$ cat config.mk
export PLATFORM = ihp-sg13g2
export DESIGN_NAME = instr_fetch_stage
export DESIGN_NICKNAME = d
export VERILOG_FILES = /design/src/rtl/fetch_pkg.sv /design/src/rtl/sync_fifo.sv /design/src/rtl/instr_fetch_stage.sv
export SDC_FILE = /design/constraint.sdc
export NUM_CORES = 1
export LEC_CHECK = 0
export ABC_AREA = 1
export BUFFER_PORTS_ARGS = -buffer_cell sg13g2_buf_2
export CAP_MARGIN = 30
export CORE_MARGIN = 30
export CORE_UTILIZATION = 40
export DETAILED_ROUTE_END_ITERATION = 16
export PLACE_DENSITY = 0.63
export SYNTH_ARGS = -nofsm -noshare
export SYNTH_HDL_FRONTEND = slang
export SYNTH_SLANG_ARGS = --single-unit
$ cat constraint.sdc
create_clock -name clk -period 2.7 [get_ports clk]
set_clock_uncertainty 0.05 [all_clocks]
set_input_delay 0.135 -clock clk [delete_from_list [all_inputs] [get_ports clk]]
set_output_delay 0.135 -clock clk [all_outputs]
set_load 0.05 [all_outputs]
$ cat src/rtl/fetch_pkg.sv
// Shared definitions for the instruction fetch front-end.
package fetch_pkg;

  localparam int XLEN        = 32;
  localparam int INSTR_BYTES = 4;

  // One buffered fetch result: the PC it was fetched from and the word returned.
  typedef struct packed {
    logic [XLEN-1:0] pc;
    logic [XLEN-1:0] instr;
  } fetch_entry_t;

endpackage

$ cat src/rtl/sync_fifo.sv
// Small synchronous FIFO with flush and a registered head entry.
// The head register always holds the entry at the read pointer, so the
// consumer sees flop outputs with no read mux in front of it.
module sync_fifo #(
  parameter  int WIDTH = 64,
  parameter  int DEPTH = 2,
  localparam int PTR_W = $clog2(DEPTH),
  localparam int CNT_W = PTR_W + 1
) (
  input  logic             clk,
  input  logic             reset,
  input  logic             flush,
  input  logic             push,
  input  logic [WIDTH-1:0] push_data,
  input  logic             pop,
  output logic [CNT_W-1:0] count,
  output logic [WIDTH-1:0] head
);

  logic [WIDTH-1:0] mem_q [DEPTH];
  logic [WIDTH-1:0] mem_d [DEPTH];
  logic [PTR_W-1:0] wr_ptr_q, wr_ptr_d;
  logic [PTR_W-1:0] rd_ptr_q, rd_ptr_d;
  logic [CNT_W-1:0] count_q, count_d;
  logic [WIDTH-1:0] head_q, head_d;
  logic             do_push;
  logic             do_pop;

  // Next-state for storage, pointers, occupancy and the head register; flush wins.
  always_comb begin
    do_pop   = pop && (count_q != '0);
    do_push  = push && ((count_q != CNT_W'(DEPTH)) || do_pop);
    mem_d    = mem_q;
    wr_ptr_d = wr_ptr_q;
    rd_ptr_d = rd_ptr_q;
    count_d  = count_q;
    if (flush) begin
      wr_ptr_d = '0;
      rd_ptr_d = '0;
      count_d  = '0;
    end else begin
      if (do_push) begin
        mem_d[wr_ptr_q] = push_data;
        wr_ptr_d        = wr_ptr_q + 1'b1;
      end
      if (do_pop) begin
        rd_ptr_d = rd_ptr_q + 1'b1;
      end
      count_d = count_q + CNT_W'(do_push) - CNT_W'(do_pop);
    end
    head_d = mem_d[rd_ptr_d];
  end

  // State registers with synchronous active-low reset.
  always_ff @(posedge clk) begin
    if (!reset) begin
      for (int i = 0; i < DEPTH; i++) begin
        mem_q[i] <= '0;
      end
      wr_ptr_q <= '0;
      rd_ptr_q <= '0;
      count_q  <= '0;
      head_q   <= '0;
    end else begin
      mem_q    <= mem_d;
      wr_ptr_q <= wr_ptr_d;
      rd_ptr_q <= rd_ptr_d;
      count_q  <= count_d;
      head_q   <= head_d;
    end
  end

  assign count = count_q;
  assign head  = head_q;

endmodule

$ cat src/rtl/instr_fetch_stage.sv
// Fetch stage: owns the PC, issues word fetches to a 1-cycle-latency
// instruction memory, buffers responses and hands {pc, instr} to decode.
// Redirects flush the buffer and drop any response arriving that cycle.
module instr_fetch_stage #(
  parameter int               WIDTH      = 32,
  parameter logic [WIDTH-1:0] RESET_PC   = '0,
  parameter int               FIFO_DEPTH = 2
) (
  input  logic             clk,
  input  logic             reset,
  output logic             imem_req_valid,
  input  logic             imem_req_ready,
  output logic [WIDTH-1:0] imem_req_addr,
  input  logic             imem_rsp_valid,
  input  logic [WIDTH-1:0] imem_rsp_data,
  input  logic             redirect_valid,
  input  logic [WIDTH-1:0] redirect_pc,
  output logic             out_valid,
  input  logic             out_ready,
  output logic [WIDTH-1:0] out_pc,
  output logic [WIDTH-1:0] out_instr
);

  import fetch_pkg::*;

  localparam int CNT_W = $clog2(FIFO_DEPTH) + 1;
  localparam int OCC_W = CNT_W + 1;

  logic [WIDTH-1:0] pc_q, pc_d;
  logic             inflight_q, inflight_d;
  logic [WIDTH-1:0] inflight_pc_q, inflight_pc_d;

  logic [CNT_W-1:0] fifo_count;
  fetch_entry_t     fifo_head;
  fetch_entry_t     push_entry;
  logic             push;
  logic             pop;
  logic             accept;
  logic [OCC_W-1:0] occupancy;

  // Handshakes and issue credit: only fetch when the buffer is guaranteed room.
  always_comb begin
    out_valid        = (fifo_count != '0) && !redirect_valid;
    pop              = out_valid && out_ready;
    occupancy        = {1'b0, fifo_count} + OCC_W'(inflight_q) - OCC_W'(pop);
    imem_req_valid   = !redirect_valid && (occupancy < OCC_W'(FIFO_DEPTH));
    accept           = imem_req_valid && imem_req_ready;
    push             = imem_rsp_valid && inflight_q && !redirect_valid;
    push_entry.pc    = inflight_pc_q;
    push_entry.instr = imem_rsp_data;
  end

  // Next PC and in-flight tracking; a redirect overrides sequential fetch.
  always_comb begin
    pc_d          = pc_q;
    inflight_d    = accept;
    inflight_pc_d = inflight_pc_q;
    if (redirect_valid) begin
      pc_d = redirect_pc & ~WIDTH'(3);
    end else if (accept) begin
      pc_d          = pc_q + WIDTH'(INSTR_BYTES);
      inflight_pc_d = pc_q;
    end
  end

  // PC and in-flight registers with synchronous active-low reset.
  always_ff @(posedge clk) begin
    if (!reset) begin
      pc_q          <= RESET_PC;
      inflight_q    <= 1'b0;
      inflight_pc_q <= '0;
    end else begin
      pc_q          <= pc_d;
      inflight_q    <= inflight_d;
      inflight_pc_q <= inflight_pc_d;
    end
  end

  sync_fifo #(
    .WIDTH ($bits(fetch_entry_t)),
    .DEPTH (FIFO_DEPTH)
  ) u_fifo (
    .clk       (clk),
    .reset     (reset),
    .flush     (redirect_valid),
    .push      (push),
    .push_data (push_entry),
    .pop       (pop),
    .count     (fifo_count),
    .head      (fifo_head)
  );

  assign imem_req_addr = pc_q;
  assign out_pc        = fifo_head.pc;
  assign out_instr     = fifo_head.instr;

endmodule

---- Word level (Yosys, flattened, before mapping) ----
Cells that the tools add are included.
word-level totals
  flip-flop bits (word level) ............. 261
  bits of input ports ..................... 70
operators by class
  add/subtract/negate cells ............... 7
  reduce and logical (&&, ||, !) cells .... 15
  bitwise operators ....................... 4
  multiplexer cells ....................... 12
  eq/ne operators ......................... 1
  order comparisons ....................... 4
operator list
  cell                                                         count
  two-way mux 128 bit                                          2
  two-way mux 64 bit                                           4
  bitwise mux 128 bit                                          1
  demux 64 bit (select 1 bit)                                  1
  two-way mux 32 bit                                           2
  adder 32 x 3 -> 32 bit (second input constant)               1
  logical AND 1 bit                                            9
  >= comparator 2 bit (second input constant)                  2
  inverter 1 -> 2 bit                                          2
  nonzero test 2 bit                                           2
  adder 2 x 1 -> 3 bit                                         1
  less-than comparator 3 x 2 -> 1 bit (second input constant)  1
  subtractor 3 x 1 -> 3 bit                                    1
  adder 1 bit (second input constant)                          2
  adder 2 x 1 -> 2 bit                                         1
  less-than comparator 2 x 1 -> 1 bit (second input constant)  1
  two-way mux 1 bit                                            2
  inequality test 2 bit (second input constant)                1
  inverter 1 bit                                               2
  AND reduction 2 bit                                          1
  OR reduction 2 bit                                           1
  subtractor 2 x 1 -> 2 bit                                    1
  logical NOT 1 bit                                            1
  logical OR 1 bit                                             1

---- Logic depth before layout (Yosys ltp) ----
Gate-level depths: netlist of the first run.
  depth after elaboration ................. 11
  mapped depth ............................ 14
  gate-level depth less buffers ........... 14

---- Hierarchy ----
Synthesis of the first run repeated with hierarchy kept, for this count alone.
unflattened totals
  cells, all modules ...................... 1383
  area total of the unflattened synthesis .. 22441.3 µm²
by module, submodules not included
  module             seq. area each (µm²)  cells each  area each (µm²)  times used
  sync_fifo          9601.8                1027        16912.0          1
  instr_fetch_stage  2988.3                356         5529.2           1

---- Worst setup path after synthesis of the first run ----
OpenSTA, ideal clock, no wires.
  path type ............................... register to register
  from .................................... register pc_q[3] (netlist: imem_req_addr[3])
  to ...................................... register pc_q[28] (netlist: imem_req_addr[28])
  slack ................................... 0.318 ns
  period minus slack after synthesis ...... 2.382 ns
  stages on the path, launching flop included .. 15
  required time ........................... 2.525 ns
  library setup time ...................... 0.125 ns
  data arrival time ....................... 2.207 ns
  cells stage by stage .................... dfrbpq_1 > nand3_1 > nor3_2 > nand4_1 > nor3_2 > nand4_1 > nor3_2 > nand4_1 > nor3_2 > nand4_1 > nor3_2 > nand2_1 > xnor2_1 > nand2_2 > a21oi_2
between the ends
  word-level cells in the longest chain between the ends .. 3
ends and longest elaborated chain
  item                      line                     text
  start: declaration        instr_fetch_stage.sv:29  logic [WIDTH-1:0] pc_q, pc_d;
  start signal: assignment  instr_fetch_stage.sv:73  pc_q <= pc_d;
  adder 32 x 3 -> 32 bit    instr_fetch_stage.sv:61  pc_d = pc_q + WIDTH'(INSTR_BYTES);
  two-way mux 32 bit        instr_fetch_stage.sv:60  end else if (accept) begin
  two-way mux 32 bit        instr_fetch_stage.sv:58  if (redirect_valid) begin
No other way between the ends. The select of a mux whose other input is x is not followed.
A chain may end at the register's enable or synchronous reset.

---- Worst setup path after layout of the first run ----
Ends and elaborated chain as after synthesis.

==> results of run 1 <==
metal layers:
metal	global-route usage (%)	vias up	part of all wire [%]
Metal5	0	-	0
Metal4	0	0	0.91
Metal3	10.9	86	48
Metal2	14.1	3718	51
Metal1	-	4903	-
power by group through the flow:
stage | clock network, mW | registers (mW) | logic (mW)
floorplan | 0 | 5.42 | 0.189
detailed placement | 0 | 5.35 | 0.388
global route | 3.79 | 5.32 | 0.474
finish | 3.60 | 5.31 | 0.425
global placement | 0 | 5.35 | 0.386
CTS | 3.65 | 5.31 | 0.422
worst paths after layout:
kind,start,end,slack [ns],depth (start not counted)
hold / removal,imem_rsp_data[27],u_fifo.mem_q[91],0.03,3
hold reg to reg,u_fifo.mem_q[32],u_fifo.mem_q[32],0.23,2
setup reg to reg,imem_req_addr[3],imem_req_addr[28],0.20,16
setup / recovery,imem_req_addr[3],imem_req_addr[28],0.20,16
area by class of cell:
cell class	count	area (um2)	area share (%)
flip-flops and latches	257	12600	47.5
multi-input cells	648	5830	22.0
repair buffers	329	3070	11.6
clock buffers	50	2070	7.82
tie cells	259	1880	7.10
inverters	190	1030	3.90
clock inverters	1	5.44	0.0206
cell usage after synthesis, drive strengths merged:
library cell	number
mux2	1
buf	82
nand2	128
and3	3
inv	190
a221oi	2
nand3	52
tiehi	1
nand2b	38
o21ai	130
nor2	80
xnor2	5
tielo	1
a22oi	89
nand3b	2
a21oi	89
dfrbpq	257
nor3	14
nand4	12
xor2	1
nor2b	2
repair_timing:
item                                    4_1_cts  5_1_grt
hold buffers                                 36        3
setup buffers                                 0       10
endpoints found under the setup margin        0        6
resized for setup                             0        2
endpoints found under the hold margin        37        3
metrics by stage:
step           cells  hold slack, ns
2_1_floorplan   1436           0.204
3_5_place_dp    1634           0.225
3_3_place_gp    1634           0.220
5_1_grt         1734        0.000239
4_1_cts         1721         0.00118
6_report        1734          0.0305
worst min-delay path: cells and delay by family:
kind / cells / cell delay, ns
AOI/OAI and AO/OA: 2 / 0.14
buffers and inverters: 1 / 0.06
flip-flops by register name, indices dropped and copies added (netlist names):
name,cells
u_fifo.mem_q,128
u_fifo.head,64
imem_req_addr,30
inflight_pc_q,30
u_fifo.count,2
inflight_q,1
u_fifo.rd_ptr_q,1
u_fifo.wr_ptr_q,1
cells by family after synthesis:
family | after synthesis | share of synthesized area, %
other | 2 | 0.0721
flip-flops | 257 | 62.6
AO/OA/AOI/OAI | 310 | 14.8
multiplexers | 1 | 0.0901
buffers and inverters | 272 | 8.50
AND/OR/NAND/NOR | 331 | 13.5
XOR/XNOR | 6 | 0.433
==> impl_metrics.csv, run 1 <==
group,metric,value,unit
outcome,status,"finished, final reports clean",
yosys,synth_top_area_share,62.6,%
pwr,power_density,352,nW/um2
place,dp_hpwl,30100,um
global_routing,grt_first_pass_wirelength,59200,um
die,rows,59,
drt,vias_per_cell,5.02,
cells_and_area,post-route-cell-area,26500,um2
clocking,clk_latency,0.30,ns
place,post-place-ws,0.120,ns
yosys,ys_seq_area_share,62.6,%
die,initial_core_util,40.4,%
timing,fmax,0.400,GHz
yosys,mappedNetlistArea,20100,um2
drt,detail_route.wl_per_cell,22.3,um
global_routing,grt_pass1_vias,9106,
worst_hold_path,hold_path.class,"in2reg",
clocking,path_clk_slew,0.03,ns
place,place_congestion,0.539,
timing,setup_ws,0.200,ns
yosys,yosysTopAreaCell,"dfrbpq_1",
cells_and_area,diodes,0,
pwr,p_leak,1620,nW
cells_and_area,drive_above_1_share,13.3,%
die,taps,0,
timing,drv_fanout,0,
cells_and_area,fillCellCount,2776,
yosys,yosysWarnings,1,
drt,wl_metal4,353,um
drt,post-route-drc-count,0,
yosys,syn_avg_cell_area,17.1,um2
timing,finalHoldViolations,0,
critical_path,worst-path-buf-inv,2,
critical_path,crit_path_cell_trace,"nand3_1 > nor3_2 > nand4_1 > nor3_2 > nand4_1 > buf_2 > nor3_2 > nand4_1 > nor3_2 > nand4_1 > buf_2 > nor3_2 > nand2_1 > xnor2_1 > nand2_2 > a21oi_2",
timing,drv_slew,0,
timing,setup_tns,0,ns
critical_path,worst-setup-path-type,"reg2reg",
critical_path,arrival,2.63,ns
cells_and_area,mostFrequentLayoutCells,"dfrbpq_1, tiehi, inv_1",
place,port_buffers,163,
drt,wl_metal2,19700,um
cells_and_area,final_util,53.1,%
pwr,power_frac_seq,56.9,%
global_routing,overflow,0,
critical_path,critical_path_peak_fanout,6,
cells_and_area,area_delta_synth_final,31.6,%
critical_path,slowest_stage,"dfrbpq_1",
run,maxCapViolCount,0,
global_routing,grt_max_degree,9,
drt,dr.pass1.iters,4,
drt,wl,38600,um
critical_path,end_kind,"flip-flop",
pwr,netSwitchingFraction,15.8,%
pwr,power_switching,1.47,mW
die,ios,168,
yosys,synthTopCellsByArea,"dfrbpq_1, o21ai_1, inv_1",
critical_path,critPathLaunchType,"flip-flop",
pwr,fin_total_pwr,9.33,mW
die,core,49900,um2
timing,setup_violations,0,
place,postPlaceCellArea,23700,um2
clocking,cts-root-buf,"buf_8",
drt,drt_iter0_markers,363,
global_routing,antenna_found_initial,0,
die,fp.dieH,284,um
clocking,cts_tree,"built",
clocking,cts.sinks,257,
drt,antenna_left,0,
timing,period_share,92.6,%
clocking,htree_levels,3,
global_routing,grt_usage,6.17,%
timing,tightest_slew,0.364,ns
critical_path,crit_top_cell,"nor3_2",
die,die_width,284,um
critical_path,cp_slowest_stage_delay,0.24,ns
pwr,vdd.ir_drop.worst,0.0143,V
timing,period_needed,2.50,ns
timing,slew_headroom,85.5,%
cells_and_area,fin_nets,1797,
yosys,syn_inst,1179,
pwr,clock_power_share,38.5,%
yosys,ys_ff_latch,257,
pwr,internal-power,7.86,mW
pwr,p_comb_share,4.6,%
clocking,ctsLongestPathBuffers,3,
yosys,synth_cell_types,25,
critical_path,required,2.83,ns
clocking,cts_buffers,42,
drt,wl_metal3,18500,um
drt,vias,8707,
critical_path,cp_top_family,"simple AND/OR/NAND/NOR gates",
die,die_area,80800,um2
(Power assumes the default switching activity.)
==> run 2: changes to the inputs <==
--- a/config.mk
+++ b/config.mk
@@ -12,6 +12,7 @@
 export CORE_UTILIZATION = 40
 export DETAILED_ROUTE_END_ITERATION = 16
 export PLACE_DENSITY = 0.63
+export RECOVER_POWER = 100
 export SYNTH_ARGS = -nofsm -noshare
 export SYNTH_HDL_FRONTEND = slang
 export SYNTH_SLANG_ARGS = --single-unit
==> run 2 against run 1 <==
  * Global-route usage is the same
  * Largest power group unchanged
  * Critical endpoint unchanged
  * Sequential cell count is the same
  * Worst hold slack gained 0.00078 ns
  * Via count grew 0.20%
==> impl_metrics.csv, run 2 (synthesis results as in run 1) <==
group,metric,value,unit
outcome,status,"finished, final reports clean",
critical_path,critPathLaunchType,"flip-flop",
place,dp_hpwl,30100,um
global_routing,grt_first_pass_wirelength,59200,um
cells_and_area,mostFrequentLayoutCells,"dfrbpq_1, tiehi, buf_1",
die,die_area,80800,um2
clocking,ctsLongestPathBuffers,3,
die,rows,59,
critical_path,r2r_cells,16,
place,post-place-ws,0.120,ns
global_routing,grt_pass1_vias,9106,
clocking,clk_latency,0.30,ns
pwr,p_leak,1620,nW
drt,vias_per_cell,5.03,
global_routing,grt_max_degree,9,
worst_hold_path,whs_endpoint,"u_fifo.mem_q[91]",
critical_path,worst-setup-path-type,"reg2reg",
critical_path,arrival,2.61,ns
pwr,power_switching,1.47,mW
critical_path,r2r_start,"imem_req_addr[3]",
cells_and_area,multi_input_area,5830,um2
die,ios,168,
timing,fin_hold_ws,0.0313,ns
pwr,p_comb_share,4.4,%
drt,drt_iter0_markers,319,
cells_and_area,seqCellArea,12600,um2
place,place_congestion,0.539,
pwr,power_density,355,nW/um2
timing,setup_ws,0.216,ns
timing,period_share,92.0,%
timing,fmax,0.403,GHz
pwr,vdd.ir_drop.worst,0.0143,V
timing,drv_slew,0,
drt,wl,38500,um
critical_path,r2r_slack,0.22,ns
timing,finalHoldViolations,0,
global_routing,grt_usage,6.17,%
cells_and_area,fillCellCount,2824,
global_routing,antenna_found_initial,0,
pwr,clock_power_share,38.6,%
clocking,cts.sinks,257,
worst_hold_path,hold_path.class,"in2reg",
drt,post-route-drc-count,0,
clocking,cts-root-buf,"buf_8",
cells_and_area,top_register,"u_fifo.mem_q",
die,taps,0,
clocking,cts_tree,"built",
clocking,htree_levels,3,
drt,vias,8724,
timing,slew_headroom,85.6,%
timing,setup_tns,0,ns
cells_and_area,drive_above_1_share,7.55,%
run,maxCapViolCount,0,
clocking,cts_buffers,42,
cells_and_area,fin_nets,1797,
cells_and_area,largest_register_ffs,128,
critical_path,reg2reg_to,"imem_req_addr[28]",
die,core,49900,um2
critical_path,required,2.83,ns
timing,tightest_slew,0.362,ns
pwr,netSwitchingFraction,15.8,%
timing,drv_fanout,0,
timing,period_needed,2.48,ns
die,initial_core_util,40.4,%
critical_path,critical_path_peak_fanout,6,
worst_hold_path,min-delay-start,"imem_rsp_data[27]",
drt,dr.pass1.iters,6,
clocking,path_clk_slew,0.03,ns
cells_and_area,instances_no_fill,1734,
cells_and_area,area_delta_synth_final,30.6,%
pwr,power_frac_seq,57.0,%
drt,detail_route.wl_per_cell,22.2,um
drt,antenna_left,0,
drt,wl_metal4,460,um
critical_path,end_kind,"flip-flop",
cells_and_area,diodes,0,
place,dp_cells,1634,
global_routing,overflow,0,
die,fp.dieH,284,um
drt,wl_metal2,19500,um
worst_hold_path,whs_path_depth,3,
place,port_buffers,163,
timing,setup_violations,0,
pwr,internal-power,7.85,mW
drt,wl_metal3,18500,um
die,die_width,284,um
-- run 2: through the flow --
| step | power, mW | utilization [%] | cell area, um2 |
|---|---|---|---|
| 2_1_floorplan | 5.61 | - | 22000 |
| 3_3_place_gp | 5.74 | 47.5 | 23700 |
| 3_5_place_dp | 5.74 | 47.5 | 23700 |
| 4_1_cts | 9.39 | 52.8 | 26300 |
| 5_1_grt | 9.57 | 52.7 | 26300 |
| 6_report | 9.32 | 52.7 | 26300 |
-- run 2: what timing repair did --
action,CTS,global route
hold buffers,36,3
setup buffers,0,10
gates resized for setup,0,2
hold endpoints to repair,37,3
endpoints found under the setup margin,0,6
-- run 2: per-layer routing --
metal | part of all wire, % | up-vias | GRT usage (%)
Metal2 | 51 | 3726 | 14.1
Metal3 | 48 | 93 | 10.9
Metal5 | 0 | - | 0
Metal1 | - | 4905 | -
Metal4 | 1.2 | 0 | 0
-- run 2: critical path: stages, from the launching register on --
cell	delay, ns
dfrbpq_1	0.23
nand3_1	0.20
nor3_2	0.16
nand4_1	0.18
nor3_2	0.14
nand4_1	0.12
buf_2	0.12
nor3_2	0.10
nand4_1	0.20
nor3_2	0.15
nand4_1	0.12
buf_2	0.12
nor3_2	0.12
nand2_1	0.11
xnor2_1	0.11
nand2_2	0.06
a21oi_2	0.06
-- run 2: layout make-up --
class / count / share of cell area (%)
timing repair buffer: 329 / 10.9
clock buffer: 50 / 7.88
sequential: 257 / 47.9
multi-input combinational: 648 / 22.2
inverter: 190 / 3.93
tie: 259 / 7.15
clock inverter: 1 / 0.0207
-- run 2: worst max path at each step --
stage	slack (ns)	start	depth (start not counted)	end
after floorplan	0.32	imem_req_addr[3]	14	imem_req_addr[28]
after global placement	0.26	imem_req_addr[3]	14	imem_req_addr[28]
after detailed placement	0.12	imem_req_addr[3]	14	imem_req_addr[31]
after CTS	0.1	imem_req_addr[3]	14	imem_req_addr[31]
after global routing	-0.007	imem_req_addr[3]	16	imem_req_addr[31]
final	0.22	imem_req_addr[3]	16	imem_req_addr[28]
-- run 2: power groups by stage --
stage               registers, mW  logic [mW]  clock network, mW
CTS                          5.31       0.422               3.65
floorplan                    5.42       0.189                  0
global route                 5.31       0.464               3.79
finish                       5.31       0.414               3.60
global placement             5.35       0.386                  0
detailed placement           5.35       0.388                  0
==> run 3: changes to the inputs <==
==> constraint.sdc (replaced) <==
create_clock -name clk -period 2.4 [get_ports clk]
set_clock_uncertainty 0.05 [all_clocks]
set_input_delay 0.12 -clock clk [delete_from_list [all_inputs] [get_ports clk]]
set_output_delay 0.12 -clock clk [all_outputs]
set_load 0.05 [all_outputs]
==> run 3 against run 2 <==
  * Sequential share of layout area shrank 0.74 points
  * Total power grew 13%
  * Largest power group unchanged
  * Via count rose by 1.3%
  * Final cell count is 2.2% higher
  * Setup slack lost 0.19 ns
  * Highest routed layer unchanged
  * Non-clock buffer count rose by 38
  * Sequential cell count unchanged
  * Largest cell class unchanged
  * Clock-buffer cell count stayed put
  * Sequential power increased by 12%
  * Design area rose by 1.6%
==> impl_metrics.csv, run 3 (synthesis results as in run 1) <==
group,metric,value,unit
timing,period_share,98.9,%
timing,finalHoldViolations,0,
clocking,cts-root-buf,"buf_8",
place,dp_hpwl,30500,um
cells_and_area,fin_nets,1835,
global_routing,grt_usage,6.25,%
die,core,49900,um2
drt,vias_per_cell,4.99,
timing,drv_fanout,0,
critical_path,arrival,2.49,ns
timing,period_needed,2.37,ns
clocking,cts.sinks,257,
die,initial_core_util,40.4,%
global_routing,grt_pass1_vias,9341,
drt,dr.pass1.iters,4,
clocking,clk_latency,0.30,ns
drt,drt_iter0_markers,309,
cells_and_area,top_register,"u_fifo.mem_q",
run,maxCapViolCount,0,
pwr,netSwitchingFraction,15.7,%
critical_path,worst-setup-path-type,"reg2reg",
clocking,path_clk_slew,0.03,ns
timing,setup_ws,0.0261,ns
timing,slew_headroom,85.9,%
die,die_area,80800,um2
cells_and_area,instances_no_fill,1772,
timing,fmax,0.421,GHz
place,port_buffers,163,
critical_path,critical_path_peak_fanout,5,
timing,rsz0062_at_grt,"true",
pwr,clock_power_share,38.4,%
clocking,cts_buffers,42,
outcome,status,"finished, final reports clean",
pwr,fin_total_pwr,10.5,mW
place,post-place-ws,0.0305,ns
cells_and_area,diodes,0,
cells_and_area,area_delta_synth_final,32.7,%
pwr,internal-power,8.85,mW
pwr,p_comb_share,4.7,%
timing,tightest_slew,0.354,ns
clocking,cts_tree,"built",
pwr,p_leak,1590,nW
critical_path,critPathLaunchType,"flip-flop",
drt,post-route-drc-count,0,
die,fp.dieH,284,um
die,rows,59,
drt,antenna_left,0,
critical_path,end_kind,"flip-flop",
drt,vias,8839,
global_routing,grt_max_degree,9,
cells_and_area,largest_register_ffs,128,
pwr,vdd.ir_drop.worst,0.00714,V
place,dp_cells,1644,
place,place_congestion,0.543,
timing,setup_violations,0,
cells_and_area,final_util,53.5,%
cells_and_area,mostFrequentLayoutCells,"tiehi, dfrbpq_1, buf_1",
drt,wl_metal4,433,um
drt,detail_route.wl_per_cell,22.0,um
cells_and_area,fillCellCount,2826,
clocking,htree_levels,3,
pwr,power_frac_seq,56.9,%
global_routing,overflow,0,
critical_path,required,2.52,ns
worst_hold_path,hold_path.class,"in2reg",
cells_and_area,layout_commonest_cell,"tiehi",
die,die_width,284,um
critical_path,r2r_cells,14,
drt,wl_metal3,18400,um
drt,wl,39000,um
pwr,power_switching,1.65,mW
clocking,ctsLongestPathBuffers,3,
pwr,power_density,393,nW/um2
timing,fin_hold_ws,0.0258,ns
global_routing,antenna_found_initial,0,
global_routing,grt_first_pass_wirelength,60200,um
timing,drv_slew,0,
worst_hold_path,whs_path_depth,3,
die,taps,0,
die,ios,168,
drt,wl_metal2,20200,um
cells_and_area,drive_above_1_share,7.79,%
[run 3: cell types whose count changed in the layout (fill, tap and decap cells not counted), sizes merged]
| cell | delta |
|---|---|
| buf | +23 |
| dlygate4sd3 | +15 |
[run 3: per-stage QoR]
stage | TNS, ns | instance area, um2
after floorplan | 0 | 22000
after detailed placement | 0 | 23700
after CTS | 0 | 26700
final | 0 | 26700
after global routing | -0.600 | 26700
after global placement | 0 | 23700
[run 3: path summary, 6_finish.rpt]
kind	end	slack [ns]	startpoint
max	imem_req_addr[31]	0.03	imem_req_addr[5]
max reg2reg	imem_req_addr[31]	0.03	imem_req_addr[5]
min	imem_req_addr[20]	0.03	redirect_pc[20]
min reg2reg	u_fifo.mem_q[32]	0.23	u_fifo.mem_q[32]
[run 3: per-layer routing]
| layer | share of wire [%] | up-vias | track usage, % |
|---|---|---|---|
| Metal3 | 47 | 96 | 10.8 |
| Metal1 | - | 4999 | - |
| Metal4 | 1.1 | 0 | 0 |
| Metal2 | 52 | 3744 | 14.5 |
| Metal5 | 0 | - | 0 |
[run 3: final cells by class]
cell class	count	area, um2	share of cell area, %
Sequential cell	257	12600	47.2
Multi-Input combinational cell	648	5840	21.9
Timing Repair Buffer	367	3280	12.3
Clock buffer	50	2070	7.76
Tie cell	259	1880	7.04
Inverter	190	1040	3.88
Clock inverter	1	5.44	0.0204
[run 3: what timing repair did]
| item | in CTS | in global routing |
|---|---|---|
| gates resized for setup | 0 | 8 |
| endpoints found under the setup margin | 0 | 7 |
| hold endpoints to repair | 54 | 0 |
| setup buffers | 0 | 23 |
| hold buffers | 54 | 0 |
[run 3: power groups by stage]
stage	clock network, mW	registers [mW]	logic [mW]
final	4.03	5.97	0.490
after global routing	4.24	5.98	0.548
after CTS	4.09	5.97	0.498
after detailed placement	0	6.02	0.441
after global placement	0	6.02	0.438
after floorplan	0	6.10	0.213
[run 3: critical path: stages, from the launching register on]
cell	delay, ns
dfrbpq_1	0.24
inv_1	0.08
nor3_1	0.14
nand4_1	0.18
nor3_2	0.13
nand4_1	0.17
nor3_2	0.12
nand4_1	0.19
nor3_2	0.12
nand4_1	0.18
nor3_2	0.14
nand4_1	0.24
nor3_1	0.13
nor2b_1	0.06
a21oi_1	0.07
